### src/rtl/mips_ex_pkg.sv
// Shared encodings for the MIPS execute stage: ALU control codes, main-control
// ALU op values and R-type funct field values.
// Pure constants and a helper; no logic, no latency, no flow control.
package mips_ex_pkg;

  // Decoded ALU control codes; codes not listed here make the ALU output 0.
  localparam logic [3:0] CTRL_AND  = 4'b0000;
  localparam logic [3:0] CTRL_OR   = 4'b0001;
  localparam logic [3:0] CTRL_ADD  = 4'b0010;
  localparam logic [3:0] CTRL_SLL  = 4'b0011;
  localparam logic [3:0] CTRL_SRL  = 4'b0100;
  localparam logic [3:0] CTRL_SRA  = 4'b0101;
  localparam logic [3:0] CTRL_SUB  = 4'b0110;
  localparam logic [3:0] CTRL_SLT  = 4'b0111;
  localparam logic [3:0] CTRL_XOR  = 4'b1000;
  localparam logic [3:0] CTRL_SLTU = 4'b1001;
  localparam logic [3:0] CTRL_NOR  = 4'b1100;
  localparam logic [3:0] CTRL_LUI  = 4'b1101;

  // ALU op values produced by the main control unit.
  localparam logic [3:0] ALUOP_ADD   = 4'b0000;
  localparam logic [3:0] ALUOP_SUB   = 4'b0001;
  localparam logic [3:0] ALUOP_RTYPE = 4'b0010;
  localparam logic [3:0] ALUOP_AND   = 4'b0011;
  localparam logic [3:0] ALUOP_OR    = 4'b0100;
  localparam logic [3:0] ALUOP_SLT   = 4'b0101;
  localparam logic [3:0] ALUOP_XOR   = 4'b0110;
  localparam logic [3:0] ALUOP_LUI   = 4'b0111;

  // R-type funct field values (instruction[5:0]).
  localparam logic [5:0] F_SLL  = 6'h00;
  localparam logic [5:0] F_SRL  = 6'h02;
  localparam logic [5:0] F_SRA  = 6'h03;
  localparam logic [5:0] F_JR   = 6'h08;
  localparam logic [5:0] F_ADD  = 6'h20;
  localparam logic [5:0] F_ADDU = 6'h21;
  localparam logic [5:0] F_SUB  = 6'h22;
  localparam logic [5:0] F_SUBU = 6'h23;
  localparam logic [5:0] F_AND  = 6'h24;
  localparam logic [5:0] F_OR   = 6'h25;
  localparam logic [5:0] F_XOR  = 6'h26;
  localparam logic [5:0] F_NOR  = 6'h27;
  localparam logic [5:0] F_SLT  = 6'h2A;
  localparam logic [5:0] F_SLTU = 6'h2B;

  // Branch target: word offset scaled to bytes, wrapping modulo 2^32.
  function automatic logic [31:0] branch_addr(input logic [31:0] pc_plus4,
                                              input logic [31:0] imm_ext);
    return pc_plus4 + (imm_ext << 2);
  endfunction

endpackage

### src/rtl/mips_alu_ctrl.sv
// ALU control decoder: maps main-control alu_op and R-type funct to alu_ctrl/jr.
// Latency: purely combinational.
// Backpressure: none; evaluates continuously.
// Ports: alu_op[3:0], funct[5:0] in; alu_ctrl[3:0], jr out.
module mips_alu_ctrl
  import mips_ex_pkg::*;
(
  input  logic [3:0] alu_op,
  input  logic [5:0] funct,
  output logic [3:0] alu_ctrl,
  output logic       jr
);

  logic [3:0] rtype_ctrl;

  // R-type funct decode; jr is a pass-through ADD so the ALU forwards rs.
  always_comb begin
    rtype_ctrl = CTRL_ADD;
    case (funct)
      F_ADD, F_ADDU: rtype_ctrl = CTRL_ADD;
      F_SUB, F_SUBU: rtype_ctrl = CTRL_SUB;
      F_AND:         rtype_ctrl = CTRL_AND;
      F_OR:          rtype_ctrl = CTRL_OR;
      F_XOR:         rtype_ctrl = CTRL_XOR;
      F_NOR:         rtype_ctrl = CTRL_NOR;
      F_SLT:         rtype_ctrl = CTRL_SLT;
      F_SLTU:        rtype_ctrl = CTRL_SLTU;
      F_SLL:         rtype_ctrl = CTRL_SLL;
      F_SRL:         rtype_ctrl = CTRL_SRL;
      F_SRA:         rtype_ctrl = CTRL_SRA;
      F_JR:          rtype_ctrl = CTRL_ADD;
      default:       rtype_ctrl = CTRL_ADD;
    endcase
  end

  always_comb begin
    alu_ctrl = CTRL_ADD;
    jr       = 1'b0;
    case (alu_op)
      ALUOP_ADD:   alu_ctrl = CTRL_ADD;
      ALUOP_SUB:   alu_ctrl = CTRL_SUB;
      ALUOP_RTYPE: begin
        alu_ctrl = rtype_ctrl;
        jr       = (funct == F_JR);
      end
      ALUOP_AND:   alu_ctrl = CTRL_AND;
      ALUOP_OR:    alu_ctrl = CTRL_OR;
      ALUOP_SLT:   alu_ctrl = CTRL_SLT;
      ALUOP_XOR:   alu_ctrl = CTRL_XOR;
      ALUOP_LUI:   alu_ctrl = CTRL_LUI;
      default:     alu_ctrl = CTRL_ADD;
    endcase
  end

endmodule

### src/rtl/mips_ex_unit.sv
// Execute stage: ALU control decode, 32-bit ALU with shifts, branch-target adder.
// Latency: 1 cycle, all outputs registered; a new result every cycle.
// Backpressure: none; inputs sampled on every rising Clock edge, no stall.
// Ports: Clock, Reset (async active-high); alu_op, funct, shamt, src_a, src_b,
//        imm_ext, pc_plus4 in; alu_result, zero, alu_ctrl, jr, branch_target out.
module mips_ex_unit
  import mips_ex_pkg::*;
(
  input  logic        Clock,
  input  logic        Reset,
  input  logic [3:0]  alu_op,
  input  logic [5:0]  funct,
  input  logic [4:0]  shamt,
  input  logic [31:0] src_a,
  input  logic [31:0] src_b,
  input  logic [31:0] imm_ext,
  input  logic [31:0] pc_plus4,
  output logic [31:0] alu_result,
  output logic        zero,
  output logic [3:0]  alu_ctrl,
  output logic        jr,
  output logic [31:0] branch_target
);

  logic [3:0]  ctrl_d;
  logic        jr_d;
  logic [31:0] result_d;
  logic [31:0] target_d;

  mips_alu_ctrl u_alu_ctrl (
    .alu_op   (alu_op),
    .funct    (funct),
    .alu_ctrl (ctrl_d),
    .jr       (jr_d)
  );

  // Shifts operate on src_b (rt) by shamt; src_a is ignored for them.
  always_comb begin
    result_d = 32'h0;
    case (ctrl_d)
      CTRL_AND:  result_d = src_a & src_b;
      CTRL_OR:   result_d = src_a | src_b;
      CTRL_ADD:  result_d = src_a + src_b;
      CTRL_SUB:  result_d = src_a - src_b;
      CTRL_XOR:  result_d = src_a ^ src_b;
      CTRL_NOR:  result_d = ~(src_a | src_b);
      CTRL_SLT:  result_d = {31'h0, $signed(src_a) < $signed(src_b)};
      CTRL_SLTU: result_d = {31'h0, src_a < src_b};
      CTRL_SLL:  result_d = src_b << shamt;
      CTRL_SRL:  result_d = src_b >> shamt;
      CTRL_SRA:  result_d = $signed(src_b) >>> shamt;
      CTRL_LUI:  result_d = {src_b[15:0], 16'h0};
      default:   result_d = 32'h0;
    endcase
  end

  // Adder runs every cycle; PC-select logic decides whether to use it.
  assign target_d = branch_addr(pc_plus4, imm_ext);

  always_ff @(posedge Clock or posedge Reset) begin
    if (Reset) begin
      alu_result    <= 32'h0;
      zero          <= 1'b0;
      alu_ctrl      <= 4'h0;
      jr            <= 1'b0;
      branch_target <= 32'h0;
    end else begin
      alu_result    <= result_d;
      zero          <= (result_d == 32'h0);
      alu_ctrl      <= ctrl_d;
      jr            <= jr_d;
      branch_target <= target_d;
    end
  end

endmodule

### config.mk
export PLATFORM = ihp-sg13g2
export DESIGN_NAME = mips_ex_unit
export DESIGN_NICKNAME = d
export VERILOG_FILES = /design/src/rtl/mips_ex_pkg.sv /design/src/rtl/mips_alu_ctrl.sv /design/src/rtl/mips_ex_unit.sv
export SDC_FILE = /design/constraint.sdc
export NUM_CORES = 1
export LEC_CHECK = 0
export ABC_AREA = 1
export BUFFER_PORTS_ARGS = -buffer_cell sg13g2_buf_2
export CORE_ASPECT_RATIO = 0.5
export CORE_MARGIN = 20
export CORE_UTILIZATION = 30
export CTS_CLUSTER_SIZE = 8
export DETAILED_ROUTE_END_ITERATION = 10
export GPL_TIMING_DRIVEN = 0
export SKIP_LAST_GASP = 1
export SYNTH_ARGS = -nofsm -noshare
export SYNTH_HDL_FRONTEND = slang
export SYNTH_SLANG_ARGS = --single-unit
### constraint.sdc
create_clock -name Clock -period 7.1 [get_ports Clock]
set_input_delay 1.065 -clock Clock [delete_from_list [all_inputs] [get_ports Clock]]
set_output_delay 1.065 -clock Clock [all_outputs]
set_load 0.05 [all_outputs]
## Word level (Yosys, flattened, before mapping)

Memories as Yosys holds them, arrays and structs flattened.
Cells that the tools add are included.

- ROM bits: 256
- Input port bits: 145
- Memories kept: 1
- Output and inout port bits: 70
- Logic and storage cells: 42
- Memory bits (writable): 0
- Latch bits: 0
- Flip-flop bits (word level): 70

Memory list:

| memory | words | width | read ports | clocked after memory_dff | wr ports | RTL line | source |
|---|---|---|---|---|---|---|---|
| (no name shown) | 64 | 4 | 1 | 0 | 0 | mips_alu_ctrl.sv:19 | `case (funct)` |

- $add $sub $neg: 3
- Shifts and indexed selects: 3
- Equal/unequal tests: 19
- Mux-type cells: 3
- Divide/modulo/power cells: 0
- Magnitude comparators: 2
- Bitwise gates (word level): 4
- Reduce and logical (&&, ||, !) cells: 2
- Multipliers: 0

Operators by type and width:

| operator | count |
|---|---|
| 32-bit one-hot mux with 12 select lines | 1 |
| 32-bit adder | 2 |
| 32-bit less-than comparator | 2 |
| 32-bit AND | 1 |
| 4-bit by 3-bit equality test with 1-bit output, second input constant | 8 |
| 32-bit zero test | 1 |
| 32-bit inverter | 1 |
| 32-bit OR | 1 |
| 32-bit by 5-bit << shifter with 32-bit output | 1 |
| 32-bit by 5-bit >> shifter with 32-bit output | 1 |
| 32-bit by 5-bit >>> shifter with 32-bit output | 1 |
| 32-bit subtractor | 1 |
| 32-bit XOR | 1 |
| 4-bit one-hot mux with 7 select lines | 1 |
| 4-bit by 2-bit equality test with 1-bit output, second input constant | 4 |
| 4-bit equality test, second input constant | 4 |
| 4-bit by 1-bit equality test with 1-bit output, second input constant | 2 |
| 6-bit by 4-bit equality test with 1-bit output, second input constant | 1 |
| 4-bit zero test | 1 |
| 1-bit 2-to-1 mux | 1 |

## Depth between registers and ports, before layout

- Word-level depth: 5
- Mapped depth: 49
- Depth with buffers taken out: 48

## Modules after synthesis

Synthesis repeated with hierarchy kept, for this count alone.

- Cell total of the unflattened synthesis: 1834
- Area, all modules: 18971.4 um^2

Modules (own cells, without submodules):

| module | cells each | area an instance (um^2) | times used | seq. area each (um^2) |
|---|---|---|---|---|
| mips_ex_unit | 1781 | 18539.6 | 1 | 3429.2 |
| mips_alu_ctrl | 53 | 431.8 | 1 | 0.0 |

## Worst setup path before layout

Ideal clock, no wire load.

- Kind: input port to flip-flop
- Start point: input port funct[1]
- End point: register zero
- Library setup time: 118 ps
- Cell stages on the path: 39
- Path slack: 3375 ps
- Arrival: 3607 ps
- Path buffers: 5
- Cells stage by stage: buf_4 inv_2 nor2_2 nand2b_1 nand2_1 nand2b_2 o21ai_1 buf_4 nor2_2 nand2_2 buf_8 nand2_1 buf_4 buf_4 a21o_1 a21oi_1 nand3_1 nor2_1 [3 not listed] nor3_2 nand3_1 nor2_1 nand2_1 nor2_1 nand2_1 nor2_1 nand2_2 nor2_2 nand3_1 nor2_2 nor2b_2 nand2_2 nor2_2 nand3_1 nor2_2 nand2_2 nor2b_2

- Longest elaborated chain between the ends: 5

Ends and longest elaborated chain:

| element | RTL line | source |
|---|---|---|
| start: declaration | mips_ex_unit.sv:12 | `input logic [5:0] funct,` |
| memory 64 x 4 bit (*) | -- |  |
| 4-bit one-hot mux with 7 select lines (*) | mips_alu_ctrl.sv:39 | `case (alu_op)` |
| named net ctrl_d[3] | mips_ex_unit.sv:25 | `logic [3:0] ctrl_d;` |
| 4-bit equality test, or another cell as far along | mips_ex_unit.sv:40 | `case (ctrl_d)` |
| 32-bit one-hot mux with 12 select lines (*) | mips_ex_unit.sv:40 |  |
| 32-bit zero test (*) | mips_ex_unit.sv:69 | `zero <= (result_d == 32'h0);` |
| end signal: assignment | mips_ex_unit.sv:69 |  |
| end: declaration | mips_ex_unit.sv:19 | `output logic zero,` |

The timed path passes the listed nets; every way through them passes the cells marked *.

## Worst setup path after layout

- Start point: input port shamt[0]
- End point: register zero

- Longest elaborated chain between the ends: 3

Ends and longest elaborated chain:

| element | RTL line | source |
|---|---|---|
| start: declaration | mips_ex_unit.sv:13 | `input logic [4:0] shamt,` |
| 32-bit by 5-bit >>> shifter with 32-bit output, or another cell as far along | mips_ex_unit.sv:51 | `CTRL_SRA: result_d = $signed(src_b) >>> shamt;` |
| 32-bit one-hot mux with 12 select lines (*) | mips_ex_unit.sv:40 |  |
| 32-bit zero test (*) | mips_ex_unit.sv:69 |  |

Every way passes the cells marked *; elsewhere a longest branch is shown, timed or not.

==> summary.txt <==
Clocking
  • Post-CTS Resized: 0
  • CTS tree: done
  • Clock root cell: buf_16
  • Cts bufs inserted: 17
  • CTS H-tree depth: 4
  • CTS clk-pin slew, worst paths: 0.02 ns
  • Post-CTS Setup Inserts: 0
  • Clock sink total: 70
  • Max Buffers Root-to-Sink: 2
  • Hold buffer count at CTS: 0

Power
  • Net Sw Power: 0.595 mW
  • Worst IR Drop VDD: 2.04 mV
  • P per Cell Area: 75.8 nW/µm²
  • Combinational power share: 0.373
  • Leak: 2710 nW
  • Cell internal pwr: 1.17 mW
  • Clock share of power: 0.279
  • Net Sw Frac: 0.337
  • Register share of total power: 0.348

Critical path
  • Slowest-stage cell, CP: buf_1
  • Worst Setup Start Kind: input port
  • Required time of the critical path: 7.20 ns
  • Worst path max stage delay: 0.21 ns
  • Cell mode on critical path: nor2_1
  • Worst setup EP type: register
  • CP arrival: a little under 5 ns
  • Crit path kind: in2reg
  • Worst path buffer plus inverter count: 7
  • CP Max Fanout: 8
  • Family with the most delay on the worst path: simple AND/OR/NAND/NOR gates

Die
  • IO Pins: 215
  • Die Wd: 408 µm
  • Site Rows: 47
  • Well-tap cell count: 0
  • Die Y: ~220 µm
  • Die area: 91400 µm²
  • Core outline area: 65300 µm²
  • Starting Density: 0.311

Global routing
  • Gr ovfl total: 0
  • Initial antenna violation count: 0
  • Metal3 usage: 0.142
  • Metal4 usage in global routing: 0.00572
  • First-pass GRT wire length: 98700 µm
  • Number of global-route vias before repair: 13.4k
  • Most Crowded Layer GR: Metal2
  • Largest net degree at the start of global routing: 17
  • GRT Total Usage: 0.0944
  • Metal2 Use GR: 0.240

Timing
  • Max-fanout violation count: 1
  • Final hold violation count: 0
  • Pins Over Slew Limit: 0
  • Unrepaired setup endpoints after global routing: false
  • Final setup viols: 0
  • Min Hold Slack: 0.937 ns
  • Max Fclk: 206 MHz
  • Tcrit/Tclk final: 0.683
  • Setup TNS Final: 0 ns
  • Worst relative slew slack: 0.825
  • Tmin final: 4.85 ns
  • Least-Margin Pin Slew: between 0.4 and 0.5 ns

Final layout
  • Most frequent cells in the layout: 436 x nand2_1, 222 x inv_1, 210 x nor2_1, 202 x buf_2, 193 x a21oi_1
  • # fillers: 4546
  • Area Growth Syn to Fin: 14.8%
  • Fin nets: between 2k and 2.5k
  • Sequential cell area: ~3400 µm²
  • Commonest non-fill, non-tap cell in the layout: nand2_1
  • Antenna diodes: 0
  • Multi-input logic area: 13900 µm²
  • Layout cell share with drive strength beyond 1: 0.201

Detailed routing
  • 1st-iter DRT viols: 1306
  • Vias per inst: 6.29
  • Via count: around 14k
  • First-pass iteration count of the detailed router: 5
  • Final wirelength: 68000 µm
  • Remaining DRCs: 0
  • Post-route antenna net violation count: 0
  • WL per Instance: 29.8 µm

Synth
  • Largest cells by area after synthesis: dfrbpq_1 17%, nand2_1 16%, a21oi_1 8.6%
  • Cell area after synthesis: about 20000 µm²
  • Yosys top cell area share: 0.169
  • FF+latch count, synth: 70
  • Distinct cells, synth: 37
  • Mean Syn Cell Area: 10.2 µm²
  • Syn nets: ~2.1k
  • Mapped Cells: 2000
  • Seq/Total Area, Yosys: 0.169
  • Area leader, netlist: dfrbpq_1
  • Yosys warning total: 1

Worst hold path
  • HP Class: in2reg

Outcome
  • Failing checks: max-fanout violations
  • Status: finished with violations

Place
  • Routability cong.: 0.575
  • Dpl hpwl: 58700 µm
  • PortBufs: 173

Job
  • MaxCap Viol Count: 0
-- routing by layer --
layer   wire, µm  vias to the layer above
Metal3     28000                      823
Metal5       242                        -
Metal1         -                     6991
Metal2     32800                     6520
Metal4      7060                       33
-- state kept, by name, summed over array words and instances (netlist names) --
signal and flops:
alu_result 32, branch_target 32, alu_ctrl 4, jr 1, zero 1
-- final timing paths --
kind / startpoint / end / slack (ns) / cells past startpoint
worst max-delay path: shamt[0] / zero$_DFF_PP0_ / 2.25 / 37
max in group asynchronous: Reset / alu_result[20]$_DFF_PP0_ / 5.15 / 5
min in group asynchronous: Reset / branch_target[31]$_DFF_PP0_ / 1.36 / 3
worst min-delay path: pc_plus4[1] / branch_target[1]$_DFF_PP0_ / 0.94 / 1
-- stage by stage --
stage,cells,cell area [µm²],util,setup slack [ns],total power [mW]
CTS,2283,23300,0.357,2.28,1.77
global route,2283,23300,0.357,1.88,1.85
detailed placement,2256,22500,0.344,2.04,1.27
global placement,2173,21900,0.335,2.53,1.25
floorplan,2000,20300,-,3.38,1.06
finish,2283,23300,0.357,2.25,1.77
-- power by group through the flow --
stage          clock, mW  combinational [mW]  sequential, mW
5_1_grt            0.520               0.712           0.619
6_report           0.493               0.660           0.615
2_1_floorplan          0               0.341           0.723
3_5_place_dp           0               0.649           0.619
3_3_place_gp           0               0.632           0.622
4_1_cts            0.499               0.651           0.616
-- area by class of cell --
type	instances	share of cell area
clock buffer	17	0.0331
multi-input combinational	1552	0.598
buffer	137	0.0672
timing repair buffer	256	0.0931
clock inverter	10	0.00233
sequential	70	0.147
inverter	241	0.0595
-- kinds of logic (layout without fill, tap and decap cells) --
family          count (synthesis)  after routing  synth area share
flops                          70             70             0.169
simple gates                 1094           1094             0.455
compound gates                412            412             0.196
mux                            14             14            0.0125
buf+inv                       378            661             0.145
xor+xnor                       32             32            0.0229
-- synthesized netlist by cell type, drive strengths merged --
library cell,number
and2,13
and3,3
a221oi,16
a21oi,200
inv,241
mux2,14
a21o,14
nand4,16
nor2b,51
nand2,547
nor4,10
buf,137
nand3b,10
or2,21
nand3,116
o21ai,144
dfrbpq,70
a22oi,38
xor2,9
xnor2,23
nor2,239
nor3,22
nand2b,46
No activity file was read; power rests on OpenSTA's default activity.
